Note: the PDK is modified. The flow below ran on IHP SG13G2 with a modified .lib file, in which the cells' delays, pin capacitances and power were randomly rescaled. The results are therefore not those of the original IHP SG13G2. The other PDK files (.lef, .gds, wire RC) are unchanged.

[src/rtl/rob_pkg.sv]
// rob_pkg: shared types for the read-response return path.
//   r_beat_t    - one buffered R beat {id, data, resp, last, tagid}
//   RESP_DECERR - response code forced on beats whose tag has no live mapping
package rob_pkg;

  localparam int ROB_ID_WIDTH   = 4;
  localparam int ROB_DATA_WIDTH = 64;
  localparam int ROB_TAG_WIDTH  = 4;

  localparam logic [1:0] RESP_DECERR = 2'b11;

  typedef struct packed {
    logic [ROB_ID_WIDTH-1:0]   id;
    logic [ROB_DATA_WIDTH-1:0] data;
    logic [1:0]                resp;
    logic                      last;
    logic [ROB_TAG_WIDTH-1:0]  tagid;
  } r_beat_t;

endpackage

[src/rtl/r_if.sv]
// r_if: AXI R-channel style bundle carrying the internal tag alongside the beat.
//   receiver - consumes beats (drives ready)
//   sender   - produces beats (drives valid and payload)
interface r_if #(
  parameter int ID_WIDTH   = 4,
  parameter int DATA_WIDTH = 64,
  parameter int TAG_WIDTH  = 4
) ();
  logic                  valid;
  logic                  ready;
  logic [ID_WIDTH-1:0]   id;
  logic [DATA_WIDTH-1:0] data;
  logic [1:0]            resp;
  logic                  last;
  logic [TAG_WIDTH-1:0]  tagid;

  modport receiver (input valid, tagid, data, resp, last, output ready);
  modport sender   (output valid, id, data, resp, last, tagid, input ready);
endinterface

[src/rtl/fifo.sv]
// fifo: show-ahead synchronous FIFO (head word visible on rdata while !empty).
//   clk, rst (async, active-low)
//   push/wdata - write side, ignored when full
//   pop/rdata  - read side, ignored when empty
//   full/empty - occupancy flags
module fifo #(
  parameter int DATA_WIDTH = 8,
  parameter int DEPTH      = 16
) (
  input  logic                  clk,
  input  logic                  rst,
  input  logic                  push,
  input  logic [DATA_WIDTH-1:0] wdata,
  input  logic                  pop,
  output logic [DATA_WIDTH-1:0] rdata,
  output logic                  full,
  output logic                  empty
);
  // DEPTH is a power of two so the pointers wrap naturally.
  localparam int AW = $clog2(DEPTH);

  logic [DATA_WIDTH-1:0] mem [DEPTH];
  logic [AW-1:0]         wptr_reg;
  logic [AW-1:0]         rptr_reg;
  logic [AW:0]           count_reg;
  logic                  do_push;
  logic                  do_pop;

  assign full    = (count_reg == (AW+1)'(DEPTH));
  assign empty   = (count_reg == '0);
  assign do_push = push && !full;
  assign do_pop  = pop && !empty;
  assign rdata   = mem[rptr_reg];

  always_ff @(posedge clk) begin
    if (do_push) mem[wptr_reg] <= wdata;
  end

  always_ff @(posedge clk or negedge rst) begin
    if (!rst) begin
      wptr_reg  <= '0;
      rptr_reg  <= '0;
      count_reg <= '0;
    end else begin
      if (do_push) wptr_reg <= wptr_reg + 1'b1;
      if (do_pop)  rptr_reg <= rptr_reg + 1'b1;
      case ({do_push, do_pop})
        2'b10:   count_reg <= count_reg + 1'b1;
        2'b01:   count_reg <= count_reg - 1'b1;
        default: count_reg <= count_reg;
      endcase
    end
  end
endmodule

[src/rtl/tag_id_table.sv]
// tag_id_table: maps internal tags back to the original AXI ID.
//   alloc_valid/alloc_tag/alloc_id - record a mapping (sets vld)
//   rel_valid/rel_tag              - release a mapping (clears vld)
//   rd_tag -> rd_vld/rd_id         - asynchronous lookup of pre-edge state
//   dbl_alloc                      - alloc hit an entry that stays live this edge
module tag_id_table #(
  parameter int ID_WIDTH  = 4,
  parameter int TAG_WIDTH = 4
) (
  input  logic                 clk,
  input  logic                 rst,
  input  logic                 alloc_valid,
  input  logic [TAG_WIDTH-1:0] alloc_tag,
  input  logic [ID_WIDTH-1:0]  alloc_id,
  input  logic                 rel_valid,
  input  logic [TAG_WIDTH-1:0] rel_tag,
  input  logic [TAG_WIDTH-1:0] rd_tag,
  output logic                 rd_vld,
  output logic [ID_WIDTH-1:0]  rd_id,
  output logic                 dbl_alloc
);
  localparam int ENTRIES = 2**TAG_WIDTH;

  logic [ENTRIES-1:0] vld_vec;
  logic [ID_WIDTH-1:0] id_vec [ENTRIES];

  for (genvar gi = 0; gi < ENTRIES; gi++) begin : g_entry
    logic                vld_reg;
    logic [ID_WIDTH-1:0] id_reg;

    // Alloc takes priority so a same-edge release+alloc leaves the entry live.
    always_ff @(posedge clk or negedge rst) begin
      if (!rst) begin
        vld_reg <= 1'b0;
        id_reg  <= '0;
      end else if (alloc_valid && alloc_tag == TAG_WIDTH'(gi)) begin
        vld_reg <= 1'b1;
        id_reg  <= alloc_id;
      end else if (rel_valid && rel_tag == TAG_WIDTH'(gi)) begin
        vld_reg <= 1'b0;
      end
    end

    assign vld_vec[gi] = vld_reg;
    assign id_vec[gi]  = id_reg;
  end

  assign rd_vld = vld_vec[rd_tag];
  assign rd_id  = id_vec[rd_tag];

  // A release of the same tag on this edge frees the entry, so no error.
  assign dbl_alloc = alloc_valid && vld_vec[alloc_tag] &&
                     !(rel_valid && rel_tag == alloc_tag);
endmodule

[src/rtl/outgoing_response_buffer.sv]
// outgoing_response_buffer: return path for read data.
//   clk, rst (async, active-low)
//   alloc_valid/alloc_tag/alloc_id - tag->ID mapping issued by the request side
//   in_if  (receiver)              - tagged R beats from the internal side
//   out_if (sender)                - R beats with restored ID toward the AXI master
//   free_valid/free_tag            - one-cycle tag release after the last beat
//   err                            - sticky: double alloc or beat on a dead tag
module outgoing_response_buffer
  import rob_pkg::*;
#(
  parameter int ID_WIDTH   = 4,
  parameter int DATA_WIDTH = 64,
  parameter int TAG_WIDTH  = 4,
  parameter int FIFO_DEPTH = 16
) (
  input  logic                 clk,
  input  logic                 rst,
  input  logic                 alloc_valid,
  input  logic [TAG_WIDTH-1:0] alloc_tag,
  input  logic [ID_WIDTH-1:0]  alloc_id,
  r_if.receiver                in_if,
  r_if.sender                  out_if,
  output logic                 free_valid,
  output logic [TAG_WIDTH-1:0] free_tag,
  output logic                 err
);
  r_beat_t             push_beat;
  r_beat_t             fifo_head;
  r_beat_t             out_reg;
  logic                out_valid_reg;
  logic                free_valid_reg;
  logic [TAG_WIDTH-1:0] free_tag_reg;
  logic                err_reg;
  logic                fifo_full;
  logic                fifo_empty;
  logic                push;
  logic                pop;
  logic                rel_fire;
  logic                lk_vld;
  logic [ID_WIDTH-1:0] lk_id;
  logic                dbl_alloc;

  // Ready is held low while reset is asserted, not just when full.
  assign in_if.ready = rst && !fifo_full;
  assign push        = in_if.valid && in_if.ready;
  assign pop         = !fifo_empty && (!out_valid_reg || out_if.ready);
  assign rel_fire    = out_valid_reg && out_if.ready && out_reg.last;

  tag_id_table #(
    .ID_WIDTH  (ID_WIDTH),
    .TAG_WIDTH (TAG_WIDTH)
  ) u_table (
    .clk         (clk),
    .rst         (rst),
    .alloc_valid (alloc_valid),
    .alloc_tag   (alloc_tag),
    .alloc_id    (alloc_id),
    .rel_valid   (rel_fire),
    .rel_tag     (out_reg.tagid),
    .rd_tag      (in_if.tagid),
    .rd_vld      (lk_vld),
    .rd_id       (lk_id),
    .dbl_alloc   (dbl_alloc)
  );

  // Unmapped tags still flow through (with the stale ID) so the master sees
  // a DECERR beat instead of a hang.
  always_comb begin
    push_beat       = '0;
    push_beat.id    = lk_id;
    push_beat.data  = in_if.data[DATA_WIDTH-1:0];
    push_beat.resp  = lk_vld ? in_if.resp : RESP_DECERR;
    push_beat.last  = in_if.last;
    push_beat.tagid = in_if.tagid;
  end

  fifo #(
    .DATA_WIDTH ($bits(r_beat_t)),
    .DEPTH      (FIFO_DEPTH)
  ) u_fifo (
    .clk   (clk),
    .rst   (rst),
    .push  (push),
    .wdata (push_beat),
    .pop   (pop),
    .rdata (fifo_head),
    .full  (fifo_full),
    .empty (fifo_empty)
  );

  always_ff @(posedge clk or negedge rst) begin
    if (!rst) begin
      out_valid_reg  <= 1'b0;
      out_reg        <= '0;
      free_valid_reg <= 1'b0;
      free_tag_reg   <= '0;
      err_reg        <= 1'b0;
    end else begin
      if (pop) begin
        out_reg       <= fifo_head;
        out_valid_reg <= 1'b1;
      end else if (out_if.ready) begin
        out_valid_reg <= 1'b0;
      end
      free_valid_reg <= rel_fire;
      if (rel_fire) free_tag_reg <= out_reg.tagid;
      if (dbl_alloc || (push && !lk_vld)) err_reg <= 1'b1;
    end
  end

  assign out_if.valid = out_valid_reg;
  assign out_if.id    = out_reg.id;
  assign out_if.data  = out_reg.data;
  assign out_if.resp  = out_reg.resp;
  assign out_if.last  = out_reg.last;
  assign out_if.tagid = out_reg.tagid;
  assign free_valid   = free_valid_reg;
  assign free_tag     = free_tag_reg;
  assign err          = err_reg;
endmodule
[src/flat_wrapper.sv]
// flat-port wrapper written by rule: the top's interface ports become plain ports
module outgoing_response_buffer_flat import rob_pkg::*;
#(
  parameter int ID_WIDTH   = 4,
  parameter int DATA_WIDTH = 64,
  parameter int TAG_WIDTH  = 4,
  parameter int FIFO_DEPTH = 16
)
  (clk, rst, alloc_valid, alloc_tag, alloc_id, free_valid, free_tag, err, in_if_valid, in_if_tagid, in_if_data, in_if_resp, in_if_last, in_if_ready, out_if_valid, out_if_id, out_if_data, out_if_resp, out_if_last, out_if_tagid, out_if_ready);
  r_if #(.ID_WIDTH(ID_WIDTH), .DATA_WIDTH(DATA_WIDTH), .TAG_WIDTH(TAG_WIDTH)) in_if_i ();
  r_if #(.ID_WIDTH(ID_WIDTH), .DATA_WIDTH(DATA_WIDTH), .TAG_WIDTH(TAG_WIDTH)) out_if_i ();
  input  logic clk;
  input  logic rst;
  input  logic alloc_valid;
  input  logic [TAG_WIDTH-1:0] alloc_tag;
  input  logic [ID_WIDTH-1:0] alloc_id;
  output logic free_valid;
  output logic [TAG_WIDTH-1:0] free_tag;
  output logic err;
  input wire logic [$bits(in_if_i.valid)-1:0] in_if_valid;
  input wire logic [$bits(in_if_i.tagid)-1:0] in_if_tagid;
  input wire logic [$bits(in_if_i.data)-1:0] in_if_data;
  input wire logic [$bits(in_if_i.resp)-1:0] in_if_resp;
  input wire logic [$bits(in_if_i.last)-1:0] in_if_last;
  output wire logic [$bits(in_if_i.ready)-1:0] in_if_ready;
  output wire logic [$bits(out_if_i.valid)-1:0] out_if_valid;
  output wire logic [$bits(out_if_i.id)-1:0] out_if_id;
  output wire logic [$bits(out_if_i.data)-1:0] out_if_data;
  output wire logic [$bits(out_if_i.resp)-1:0] out_if_resp;
  output wire logic [$bits(out_if_i.last)-1:0] out_if_last;
  output wire logic [$bits(out_if_i.tagid)-1:0] out_if_tagid;
  input wire logic [$bits(out_if_i.ready)-1:0] out_if_ready;
  assign in_if_i.valid = in_if_valid;
  assign in_if_i.tagid = in_if_tagid;
  assign in_if_i.data = in_if_data;
  assign in_if_i.resp = in_if_resp;
  assign in_if_i.last = in_if_last;
  assign in_if_ready = in_if_i.ready;
  assign out_if_valid = out_if_i.valid;
  assign out_if_id = out_if_i.id;
  assign out_if_data = out_if_i.data;
  assign out_if_resp = out_if_i.resp;
  assign out_if_last = out_if_i.last;
  assign out_if_tagid = out_if_i.tagid;
  assign out_if_i.ready = out_if_ready;
  outgoing_response_buffer #(.ID_WIDTH(ID_WIDTH), .DATA_WIDTH(DATA_WIDTH), .TAG_WIDTH(TAG_WIDTH), .FIFO_DEPTH(FIFO_DEPTH)) u_core (.clk(clk), .rst(rst), .alloc_valid(alloc_valid), .alloc_tag(alloc_tag), .alloc_id(alloc_id), .in_if(in_if_i), .out_if(out_if_i), .free_valid(free_valid), .free_tag(free_tag), .err(err));
endmodule
[config.mk]
export PLATFORM = ihp-sg13g2
export DESIGN_NAME = outgoing_response_buffer_flat
export DESIGN_NICKNAME = d
export VERILOG_FILES = /design/src/rtl/rob_pkg.sv /design/src/rtl/r_if.sv /design/src/rtl/fifo.sv /design/src/rtl/tag_id_table.sv /design/src/rtl/outgoing_response_buffer.sv /design/src/flat_wrapper.sv
export SDC_FILE = /design/constraint.sdc
export NUM_CORES = 2
export LEC_CHECK = 0
export ABC_AREA = 1
export BUFFER_PORTS_ARGS = -buffer_cell sg13g2_buf_2
export CORE_ASPECT_RATIO = 1.5
export CORE_MARGIN = 17
export CORE_UTILIZATION = 57
export CTS_BUF_LIST = sg13g2_buf_4
export CTS_CLUSTER_DIAMETER = 40
export CTS_CLUSTER_SIZE = 8
export DETAILED_ROUTE_END_ITERATION = 7
export HOLD_SLACK_MARGIN = 0.02
export LIB_FILES = /design/modified/sg13g2_stdcell_typ_1p20V_25C.lib
export PLACE_DENSITY = 0.79
export SLEW_MARGIN = 20
export SYNTH_ARGS = -nofsm -noshare
export SYNTH_HDL_FRONTEND = slang
export SYNTH_SLANG_ARGS = --single-unit
[constraint.sdc]
create_clock -name clk -period 2.3 [get_ports clk]
set_clock_uncertainty 0.15 [all_clocks]
set_input_delay 0.46 -clock clk [delete_from_list [all_inputs] [get_ports clk]]
set_output_delay 0.46 -clock clk [all_outputs]
set_load 0.01 [all_outputs]
[ihp-sg13g2_excerpts/config.mk]
# Excerpt of ihp-sg13g2/config.mk
# A value set with ?= is a default, which the design's own settings replace.
export DONT_USE_CELLS += \
sg13g2_lgcp_1 \
sg13g2_sighold \
sg13g2_slgcp_1 \
sg13g2_dfrbp_2
export MIN_ROUTING_LAYER    ?= Metal2
export MAX_ROUTING_LAYER    ?= Metal5
[ihp-sg13g2_excerpts/tech.lef]
# Excerpt of ihp-sg13g2/lef/sg13g2_tech.lef
LAYER Metal2
  TYPE ROUTING ;
  DIRECTION VERTICAL ;
  PITCH 0.48 ;
  WIDTH 0.20 ;
END Metal2
LAYER Metal3
  TYPE ROUTING ;
  DIRECTION HORIZONTAL ;
  PITCH 0.42 ;
  WIDTH 0.20 ;
END Metal3
LAYER Metal4
  TYPE ROUTING ;
  DIRECTION VERTICAL ;
  PITCH 0.48 ;
  WIDTH 0.20 ;
END Metal4
LAYER Metal5
  TYPE ROUTING ;
  DIRECTION HORIZONTAL ;
  PITCH 0.42 ;
  WIDTH 0.20 ;
END Metal5
# Excerpt of ihp-sg13g2/lef/sg13g2_stdcell.lef
SITE CoreSite
  CLASS CORE ;
  SIZE 0.48 BY 3.78 ;
END CoreSite
[ihp-sg13g2_excerpts/setRC.tcl]
# Excerpt of ihp-sg13g2/setRC.tcl
# Resistance in kohm and capacitance in pF, per um of wire. Final timing uses extracted values instead.
set_layer_rc -layer Metal2 -resistance 2.53519E-03 -capacitance 1.69121E-04
set_layer_rc -layer Metal3 -resistance 1.54329E-03 -capacitance 1.82832E-04
set_layer_rc -layer Metal4 -resistance 6.31424E-04 -capacitance 1.66454E-04
set_layer_rc -layer Metal5 -resistance 6.84051E-04 -capacitance 8.57431E-05
set_wire_rc -signal -resistance 2.07259E-03 -capacitance 1.73072E-04
set_wire_rc -clock -resistance 2.48603E-03 -capacitance 1.44812E-04
[ihp-sg13g2_excerpts/modified/cells.lib]
/* modified .lib (not the original values) */
/* An excerpt, not the whole library; the values are the modified ones that the flow read. It holds,
   for a selection of cell families, the type with the most total area after synthesis. Some cells
   of the worst setup path after synthesis are included. Delay tables are given for some arcs of
   that path, cut to the rows and columns near its slews and loads. Further tables are examples,
   with their first few index points only. Everything else is left out. */
/* /design/modified/sg13g2_stdcell_typ_1p20V_25C.lib (modified) */
library (sg13g2_stdcell_typ_1p20V_25C) {
  delay_model : table_lookup;
  capacitive_load_unit (1,pf);
  leakage_power_unit : "1pW";
  time_unit : "1ns";
  voltage_unit : "1V";
  nom_voltage : 1.2;
  power_lut_template (POWER_7x7ds1) {
    variable_1 : input_transition_time;
    variable_2 : total_output_net_capacitance;
  }
  lu_table_template (TIMING_DELAY_7x7ds1) {
    variable_1 : input_net_transition;
    variable_2 : total_output_net_capacitance;
  }
  power_lut_template (passive_POWER_7x1ds1) {
    variable_1 : input_transition_time;
  }
  cell (sg13g2_a21oi_2) {
    area : 14.5152;
    cell_leakage_power : 135.078;
    pin (Y) {
      direction : "output";
      function : "!((A1*A2)+B1)";
      timing () {
        related_pin : "A2";
        timing_sense : negative_unate;
        timing_type : combinational;
        cell_fall (TIMING_DELAY_7x7ds1) {
          index_1 ("0.0186, 0.0966, 0.174");
          index_2 ("0.001, 0.0468");
          values ( \
            "0.0769704, 0.260678", \
            "0.129844, 0.33134", \
            "0.163743, 0.392326" \
          );
        }
      }
      internal_power () {
        related_pin : "B1";
        rise_power (POWER_7x7ds1) {
          index_1 ("0.0186, 0.0966, 0.174");
          index_2 ("0.001, 0.0468");
          values ( \
            "0.00250273, 0.00307849", \
            "0.00249499, 0.00282945", \
            "0.00275921, 0.0026915" \
          );
        }
      }
    }
    pin (A1) {
      direction : "input";
      capacitance : 0.00680126;
    }
    pin (A2) {
      direction : "input";
      capacitance : 0.00711393;
    }
    pin (B1) {
      direction : "input";
      capacitance : 0.00659893;
    }
  }
  cell (sg13g2_and2_1) {
    area : 9.072;
    cell_leakage_power : 74.3094;
    pin (X) {
      direction : "output";
      function : "(A*B)";
      timing () {
        related_pin : "A";
        timing_sense : positive_unate;
        timing_type : combinational;
        cell_rise (TIMING_DELAY_7x7ds1) {
          index_1 ("0.0186, 0.0966");
          index_2 ("0.001, 0.0234, 0.039");
          values ( \
            "0.133258, 0.271515, 0.359358", \
            "0.197959, 0.338172, 0.425863" \
          );
        }
      }
    }
    pin (A) {
      direction : "input";
      capacitance : 0.00335618;
    }
    pin (B) {
      direction : "input";
      capacitance : 0.00334768;
    }
  }
  cell (sg13g2_buf_16) {
    area : 45.36;
    cell_leakage_power : 1191.44;
    pin (X) {
      direction : "output";
      function : "A";
      timing () {
        related_pin : "A";
        timing_sense : positive_unate;
        timing_type : combinational;
        cell_rise (TIMING_DELAY_7x7ds1) {
          index_1 ("0.0186, 0.0966");
          index_2 ("0.001, 0.3744");
          values ( \
            "0.0940289, 0.218303", \
            "0.157265, 0.283544" \
          );
        }
      }
    }
    pin (A) {
      direction : "input";
      capacitance : 0.0177319;
    }
  }
  cell (sg13g2_dfrbpq_1) {
    area : 48.9888;
    cell_leakage_power : 326.73;
    pin (Q) {
      direction : "output";
      function : "IQ";
      timing () {
        related_pin : "CLK";
        timing_sense : non_unate;
        timing_type : rising_edge;
        cell_rise (TIMING_DELAY_7x7ds1) {
          index_1 ("0.0186, 0.0966, 0.174");
          index_2 ("0.001, 0.0234");
          values ( \
            "0.254789, 0.361136", \
            "0.316029, 0.423314", \
            "0.35787, 0.464957" \
          );
        }
      }
    }
    pin (CLK) {
      direction : "input";
      capacitance : 0.00304665;
      internal_power () {
        rise_power (passive_POWER_7x1ds1) {
          index_1 ("0.0186, 0.0966");
          values ( \
            "0.00684902, 0.00660951" \
          );
        }
      }
    }
    pin (D) {
      direction : "input";
      capacitance : 0.00156158;
    }
    pin (RESET_B) {
      direction : "input";
      capacitance : 0.00559533;
    }
    ff (IQ,IQN) {
      clear : "RESET_B'";
      clocked_on : "CLK";
      next_state : "D";
    }
  }
  cell (sg13g2_inv_1) {
    area : 5.4432;
    cell_leakage_power : 34.0217;
    pin (Y) {
      direction : "output";
      function : "!(A)";
    }
    pin (A) {
      direction : "input";
      capacitance : 0.00275275;
    }
  }
  cell (sg13g2_inv_8) {
    area : 18.144;
    pin (Y) {
      direction : "output";
      function : "!(A)";
      timing () {
        related_pin : "A";
        timing_sense : negative_unate;
        timing_type : combinational;
        cell_fall (TIMING_DELAY_7x7ds1) {
          index_1 ("0.0966, 0.174, 0.3294");
          index_2 ("0.001, 0.1872");
          values ( \
            "0.0460055, 0.174471", \
            "0.0573052, 0.224711", \
            "0.0713678, 0.299866" \
          );
        }
      }
    }
    pin (A) {
      direction : "input";
      capacitance : 0.0215527;
    }
  }
  cell (sg13g2_nand2b_1) {
    area : 9.072;
    cell_leakage_power : 100.322;
    pin (Y) {
      direction : "output";
      function : "!(!A_N*B)";
      timing () {
        related_pin : "A_N";
        timing_sense : positive_unate;
        timing_type : combinational;
        cell_rise (TIMING_DELAY_7x7ds1) {
          index_1 ("0.0186, 0.0966");
          index_2 ("0.001, 0.0234, 0.039");
          values ( \
            "0.0906364, 0.20456, 0.280286", \
            "0.148668, 0.263584, 0.339636" \
          );
        }
      }
    }
    pin (A_N) {
      direction : "input";
      capacitance : 0.00313905;
    }
    pin (B) {
      direction : "input";
      capacitance : 0.00423552;
    }
  }
  cell (sg13g2_nor2_2) {
    area : 10.8864;
    cell_leakage_power : 117.761;
    pin (Y) {
      direction : "output";
      function : "!(A+B)";
      timing () {
        related_pin : "B";
        timing_sense : negative_unate;
        timing_type : combinational;
        cell_rise (TIMING_DELAY_7x7ds1) {
          index_1 ("0.0186, 0.0966");
          index_2 ("0.001, 0.0234, 0.039");
          values ( \
            "0.0335458, 0.107263, 0.156573", \
            "0.0557117, 0.143901, 0.194319" \
          );
        }
      }
      internal_power () {
        related_pin : "B";
        rise_power (POWER_7x7ds1) {
          index_1 ("0.0186, 0.0966, 0.174");
          index_2 ("0.001, 0.0234");
          values ( \
            "0.00310247, 0.00369256", \
            "0.00306721, 0.00327735", \
            "0.0033059, 0.00322852" \
          );
        }
      }
    }
    pin (A) {
      direction : "input";
      capacitance : 0.00644169;
    }
    pin (B) {
      direction : "input";
      capacitance : 0.0062208;
    }
  }
  cell (sg13g2_o21ai_1) {
    area : 9.072;
    cell_leakage_power : 79.7832;
    pin (Y) {
      direction : "output";
      function : "!((A1+A2)*B1)";
      timing () {
        related_pin : "A1";
        timing_sense : negative_unate;
        timing_type : combinational;
        cell_rise (TIMING_DELAY_7x7ds1) {
          index_1 ("0.0186, 0.0966, 0.174");
          index_2 ("0.001, 0.0234, 0.039");
          values ( \
            "0.106946, 0.357803, 0.529574", \
            "0.152557, 0.409651, 0.581875", \
            "0.182214, 0.454024, 0.626878" \
          );
        }
      }
    }
    pin (A1) {
      direction : "input";
      capacitance : 0.00313554;
    }
    pin (A2) {
      direction : "input";
      capacitance : 0.00310676;
    }
    pin (B1) {
      direction : "input";
      capacitance : 0.00298496;
    }
  }
  cell (sg13g2_tiehi) {
    area : 7.2576;
    cell_leakage_power : 48.7755;
    pin (L_HI) {
      direction : "output";
      function : "1";
    }
  }
  cell (sg13g2_xnor2_1) {
    area : 14.5152;
    cell_leakage_power : 227.877;
    pin (Y) {
      direction : "output";
      function : "!(A^B)";
      timing () {
        related_pin : "A";
        timing_sense : non_unate;
        timing_type : combinational;
        cell_rise (TIMING_DELAY_7x7ds1) {
          index_1 ("0.0186, 0.0966, 0.174");
          index_2 ("0.001, 0.0234");
          values ( \
            "0.0625555, 0.214377", \
            "0.0942285, 0.25137", \
            "0.113904, 0.283322" \
          );
        }
      }
    }
    pin (A) {
      direction : "input";
      capacitance : 0.00781429;
    }
    pin (B) {
      direction : "input";
      capacitance : 0.00707275;
    }
  }
}
# results with the modified .lib
# == Yosys cells after proc, flatten, opt, wreduce, memory -nomap -nowiden ==
# Memory sizes are Yosys's and may differ from the RTL's. A register that Yosys moved wholly into a read port is not among the register bits.
# Index checks and enable logic that the tools add are counted.
# totals
ff_bits,100
ram_bits,1200
input_bits,84
out_inout_bits,83
word_cells,199
mem_count,1
# op_classes
n_addsub,4
order_cmp,3
n_eq_ne,34
mux,45
bitwise_logic,1
n_reduce_logical,72
# memory_table
memory,depth,word_bits,read_ports,rd_clocked_by_memory_dff,wr,line,rtl
u_core.u_fifo.mem,16,75,1,1,1,fifo.sv:22,logic [DATA_WIDTH-1:0] mem [DEPTH];
# op_table
cell,count
$eq 4x4->1 const B,16
$logic_and 1x1->1,43
$mux 1,38
$reduce_bool 2->1,18
$eq 4x3->1 const B,8
$bmux 4 s4,1
$eq 4x2->1 const B,4
$lt 4x5->1 const B,2
$pmux 5 s2,1
$add 4x1->4 const B,2
$bmux 1 s4,2
$eq 4x1->1 const B,2
$logic_not 4->1,2
$mux 4,2
$logic_not 1->1,6
$add 5x1->5 const B,1
$eq 5x5->1 const B,1
$ge 5x5->1 const B,1
$logic_not 5->1,1
$not 4->5,1
$sub 5x1->5 const B,1
$eq 4x4->1,1
$eq 2x1->1 const B,1
$eq 2x2->1 const B,1
other kinds (2),3

# == Logic depth before layout (Yosys ltp) ==
# depth
ltp_word,7
depth_mapped,16
ltp_nobuf,14

# == Hierarchy ==
# From an unflattened synthesis, not the netlist that was laid out.
# hier_totals
cells_unflattened,7221
hier_area_um2,125258.3
# modules_own_cells
mod,instances,cells_per_inst,area_each_um2,seq_area_each_um2
fifo,1,6304,111216.7,59423.4
tag_id_table,1,560,7943.4,3919.1
outgoing_response_buffer,1,357,6098.2,4017.1

# == Worst setup path after synthesis ==
# OpenSTA, ideal clock, no wires.
# synth_timing
kind,register -> register
startpoint,register u_core.u_fifo.count_reg[2]
endpoint,memory u_core.u_fifo.mem[3][10] (netlist name)
setup_ps,278
arrival_ps,1902
t_required_ps,1872
path_slack_ps,-29
path_stages_with_launch,14
n_path_buf,4
period_less_slack_ps,2329
cell_sequence,dfrbpq_1 buf_8 nor2_2 inv_4 nor3_2 nor3_2 inv_8 nor2_2 inv_8 nor3_2 buf_8 buf_16 buf_16 a21oi_2
# synth_between
elab_chain_cells,7
# synth_rtl
item,line,rtl
"start, declared",fifo.sv:25,logic [AW:0] count_reg;
"start signal, assigned",fifo.sv:48,2'b10: count_reg <= count_reg + 1'b1;
"start signal, assigned",fifo.sv:49,2'b01: count_reg <= count_reg - 1'b1;
"start signal, assigned",fifo.sv:50,default: count_reg <= count_reg;
$eq 5x5->1 (*),fifo.sv:29,assign full = (count_reg == (AW+1)'(DEPTH));
$logic_not 1->1 (*),"fifo.sv:31, outgoing_response_buffer.sv:44",
$logic_and 1x1->1,outgoing_response_buffer.sv:44,assign in_if.ready = rst && !fifo_full;
$logic_and 1x1->1,outgoing_response_buffer.sv:45,assign push = in_if.valid && in_if.ready;
$logic_and 1x1->1 (*),fifo.sv:31,assign do_push = push && !full;
$mux 1 (*),fifo.sv:36,if (do_push) mem[wptr_reg] <= wdata;
$mux 1 (not written as such) (*),fifo.sv:36,
"end, declared",fifo.sv:22,
# Every way passes the cells marked *; elsewhere a longest branch is shown, timed or not.

# == Worst setup path in the final report ==
# layout_timing
startpoint,register u_core.u_fifo.count_reg[2]
endpoint,memory u_core.u_fifo.mem[4][73] (netlist name)
# Same word-level chain as after synthesis.

# == Cells and area after synthesis, for the excerpt's cell types ==
# synth_cells_by_type
cell_type,count,area_um2
dfrbpq_1,1375,67359.6
a21oi_2,1199,17403.7
nor2_2,1127,12269.0
buf_16,256,11612.2
inv_1,203,1105.0
nand2b_1,59,535.2
o21ai_1,20,181.4
and2_1,18,163.3
xnor2_1,9,130.6
inv_8,3,54.4
tiehi,1,7.3
other types (20),2877,26649.9
all cells,7147,137471.6

# == Worst setup path after synthesis, arc by arc ==
# OpenSTA, ideal clock, no wires.
# synth_launch
kind,register -> register
launch_clock_arrival_ns,0.0000
# synth_arcs
cell_type,pins,edge_in_out,input_slew_ns,load_pF,arc_delay_ns,t_out_ns
dfrbpq_1,CLK -> Q,rise -> rise,0.0000,0.0091,0.2784,0.2784
buf_8,A -> X,rise -> rise,0.0784,0.0204,0.1554,0.4338
nor2_2,A -> Y,rise -> fall,0.0444,0.0106,0.0495,0.4833
inv_4,A -> Y,fall -> rise,0.0477,0.0131,0.0477,0.5310
nor3_2,B -> Y,rise -> fall,0.0387,0.0092,0.0468,0.5778
nor3_2,C -> Y,fall -> rise,0.0447,0.0422,0.2618,0.8396
inv_8,A -> Y,rise -> fall,0.3178,0.0219,0.0954,0.9350
nor2_2,B -> Y,fall -> rise,0.0781,0.0219,0.1297,1.0647
inv_8,A -> Y,rise -> fall,0.1234,0.0480,0.0857,1.1504
nor3_2,C -> Y,fall -> rise,0.0611,0.0091,0.1037,1.2541
buf_8,A -> X,rise -> rise,0.1208,0.0451,0.2000,1.4541
buf_16,A -> X,rise -> rise,0.0670,0.1262,0.1754,1.6294
buf_16,A -> X,rise -> rise,0.0783,0.0722,0.1664,1.7959
a21oi_2,A2 -> Y,rise -> fall,0.0575,0.0016,0.1057,1.9016
# synth_capture
arrival_ns,1.9016
t_required_ns,1.8725
path_slack_ns,-0.0291

# results with the modified .lib
==> Flow_metrics.wiki <==
{| class="wikitable"
! Metric !! Value
|-
| Run status || complete, but fails checks
|-
| Violations in the final reports || max-fanout violations, negative setup slack
|-
| Fill cells || just over 9,000
|-
| Worst-case register-to-register setup slack || -610 ps
|-
| Post-synth top area share || 0.490
|-
| Max-fanout violation count || 1
|-
| Worst-case clock buffer depth || 4
|-
| Die span in y || 635 um
|-
| Dpl hpwl || 219 mm
|-
| Placeable core area || 239,000 um^2
|-
| Register bit count reported by yosys || 1,375
|-
| Type of the worst setup path || flip-flop to flip-flop
|-
| Tcrit/Tclk final || 1.27
|-
| Fmax || 343 MHz
|-
| Switching part of the total power || 0.431
|-
| Number of cells traversed by the worst register-to-register path || 13
|-
| Fraction of layout cells with a size suffix above 1 || 0.443
|-
| Lkg Pwr || 4740 nW
|-
| Number of H-tree branching levels || 5
|-
| Net switching power || 34.4 mW
|-
| Row cnt || 158
|-
| Post-route ant nets || 0
|-
| Worst skew pair latency || 1360 ps
|-
| Endpoint type of the worst setup path || flip-flop
|-
| Overflow left after global routing || 0
|-
| Initial standard-cell utilization of the core || 0.575
|-
| Required time at the worst-slack endpoint || 3260 ps
|-
| Routed wire length on Metal3 || 123 mm
|-
| Die width || approximately 430 um
|-
| Sequential element share of the synthesized area || 0.490
|-
| Die area || between 200,000 and 300,000 um^2
|-
| Nature of the critical path startpoint || flip-flop
|-
| Hold_sp || in_if_tagid[0]
|-
| Highest net fanout along the worst path || 8
|-
| Sinks on the clock net || ~1,400
|-
| I/O pin cnt || between 150 and 200
|-
| Vias in the first global route || approximately 60,000
|-
| DR DRC count || 0
|-
| Reg2reg end || u_core.u_fifo.mem[4][73]
|-
| DRT Wirelength || 321 mm
|-
| Post-Syn Instances || 7,147
|-
| Maximum number of pins on one net before global-route repair || 17
|-
| Placed cell count || 9,194
|-
| Root buffer cell || buf_4
|-
| Cell Area, Synth || 137,000 um^2
|-
| Slew at the pin with the worst max-slew slack || 640 ps
|-
| Global-route usage over all layers || 0.136
|-
| Final-report max-slew violation count || 0
|-
| Final weighted congestion of routability-driven global placement || 0.467
|-
| Sequential group share of total power || 0.440
|-
| Setup Slack @ Placement || -1280 ps
|-
| Max-cap violations || 0
|-
| Total area of sequential cells || ~67,000 um^2
|-
| Fin crit period || 2910 ps
|-
| Syn Area/Cell || just under 20 um^2
|-
| Final hold violation count || 0
|-
| Clock group share of total power || 0.119
|-
| Total power density per cell area || 458 nW/um^2
|-
| Worst hold path stage count || 9
|-
| Leading cell types in the layout, fill and taps excluded || dfrbpq_1, a21oi_2, tiehi, nor2_2, nor2_1
|-
| Wire length per cell after detailed routing || 32.1 um
|-
| Routed Metal4 length || 26.3 mm
|-
| First-pass detailed-route iteration total || 5
|-
| Endpoint with the worst hold slack || u_core.err
|-
| Count of synthesis-stage warnings from yosys || 1
|-
| CTS tree || done
|-
| Length of routed wiring on Metal2 || 172 mm
|-
| Port buffer count || 166
|-
| Post-synth top area cell || dfrbpq_1
|-
| Routed via count || 62,100
|-
| Slew headroom || 0.745
|-
| Avg Vias per Cell || 6.20
|-
| Most common cell after layout, fill and taps aside || dfrbpq_1
|-
| Wire length of the first global-routing pass || 451 mm
|-
| Internal power || around 45 mW
|-
| Largest register FFs || 1,200
|-
| Netlist cell types || 31
|-
| Antenna violations before repair || 1
|-
| RSZ-0062 raised after global routing || true
|-
| Highest metal used || Metal5
|-
| Setup-violating endpoint count in the final report || 1,378
|-
| Post-synthesis to final-layout area growth || 27.0%
|-
| Startpoint of the lowest-slack register-to-register path || u_core.u_fifo.count_reg[2]
|-
| Clock input transition at the sequential cells of the worst setup and hold paths || 100 ps
|-
| Number of nets in the final layout || 9,950
|-
| Cts bufs inserted || 265
|-
| Post-synth top flop || dfrbpq_1
|-
| Cell Count, Final, Fillers Out || 10,000
|-
| Hold WC Path Type || input port to flip-flop
|-
| Area contributors post-synth || dfrbpq_1, a21oi_2, nor2_2
|-
| Min setup slack post-route || -613 ps
|-
| Area occupied by multi-input gates || 54,900 um^2
|-
| Iteration-0 DRC count of the detailed router || around 5,000
|-
| Comb power frac || 0.442
|-
| WP data arrival || 3870 ps
|-
| VDD IR max || 0.0100 V
|-
| Tapcells || 0
|}
logic make-up after synthesis:
kind of cell | after synthesis | synth area share
other cells | 1 | 0.0000528
flops | 1375 | 0.490
simple gates | 3227 | 0.218
xor+xnor | 11 | 0.00116
buf+inv | 882 | 0.131
compound gates | 1651 | 0.160
cells in the mapped netlist (12+ instances only):
library cell,number
dfrbpq_1,1375
a21oi_2,1199
nor2_2,1127
nor2_1,921
nor3_1,603
nor2b_1,331
a21oi_1,317
buf_16,256
inv_1,203
buf_1,137
nor4_1,123
buf_2,118
buf_8,90
a221oi_1,65
buf_4,65
nand2b_1,59
a22oi_1,49
o21ai_1,20
nor3_2,19
and2_1,18
nand3_1,12
metal layers:
metal | track usage | up-vias
Metal1 | - | 29400
Metal2 | 0.356 | 29500
Metal3 | 0.196 | 3196
Metal4 | 0.00921 | 29
Metal5 | 0 | -
worst max-delay path by stage:
stage	startpoint	end	slack, ps	cells after the start
2_1_floorplan	u_core.u_fifo.count_reg[2]	u_core.u_fifo.mem[3][10]	-30	13
3_3_place_gp	rst	u_core.u_fifo.mem[3][73]	-660	12
3_5_place_dp	rst	u_core.u_fifo.mem[13][17]	-1280	13
4_1_cts	u_core.u_fifo.count_reg[3]	in_if_ready	-710	6
5_1_grt	u_core.u_fifo.count_reg[2]	in_if_ready	-980	6
6_report	u_core.u_fifo.count_reg[2]	u_core.u_fifo.mem[4][73]	-610	13
final cells by class:
type | instances | share of cell area
timing repair buffer | 1919 | 0.212
inverter | 216 | 0.00752
clock inverter | 137 | 0.00673
antenna | 4 | 0.000125
clock buffer | 273 | 0.0227
sequential | 1375 | 0.386
tie | 1200 | 0.0499
multi-input combinational | 4889 | 0.315
what timing repair did:
| item | CTS | global route |
|---|---|---|
| resized for setup | 714 | 419 |
| setup buffers | 111 | 178 |
| endpoints found under the hold margin | 1217 | 71 |
| hold buffers | 123 | 19 |
| pin swaps | 147 | 111 |
| endpoints found under the setup margin | 1287 | 1389 |
power groups by stage:
| stage | Sequential [mW] | Combinational [mW] | Clock (mW) |
|---|---|---|---|
| final | 35.1 | 35.3 | 9.47 |
| after CTS | 34.7 | 32.2 | 9.24 |
| after global routing | 35.8 | 38.1 | 10.3 |
| after detailed placement | 35.1 | 28.2 | 0 |
| after floorplan | 33.7 | 18.8 | 0 |
| after global placement | 34.7 | 27.0 | 0 |
worst max-delay path: stages, from the launching register on:
cell      delay (ps)
dfrbpq_2         360
nor2_2            60
inv_4             40
nor3_2            40
buf_1            150
nor3_2           310
inv_8             90
nor2b_2          130
inv_8            100
nor3_2           190
buf_8            260
buf_1            410
nor2_1           170
a21oi_2          210
stage by stage:
stage / hold WS [ps] / area (um^2) / TNS, ps / utilization / power, mW
detailed placement: 303 / 154000 / -683370 / 0.644 / 63.2
floorplan: 303 / 146000 / -14840 / - / 52.5
CTS: 21.3 / 169000 / -344590 / 0.706 / 76.1
global placement: 302 / 154000 / -623030 / 0.644 / 61.7
finish: 173 / 175000 / -495300 / 0.730 / 79.9
global route: 3.44 / 175000 / -703880 / 0.730 / 84.2
(Power assumes the default switching activity.)
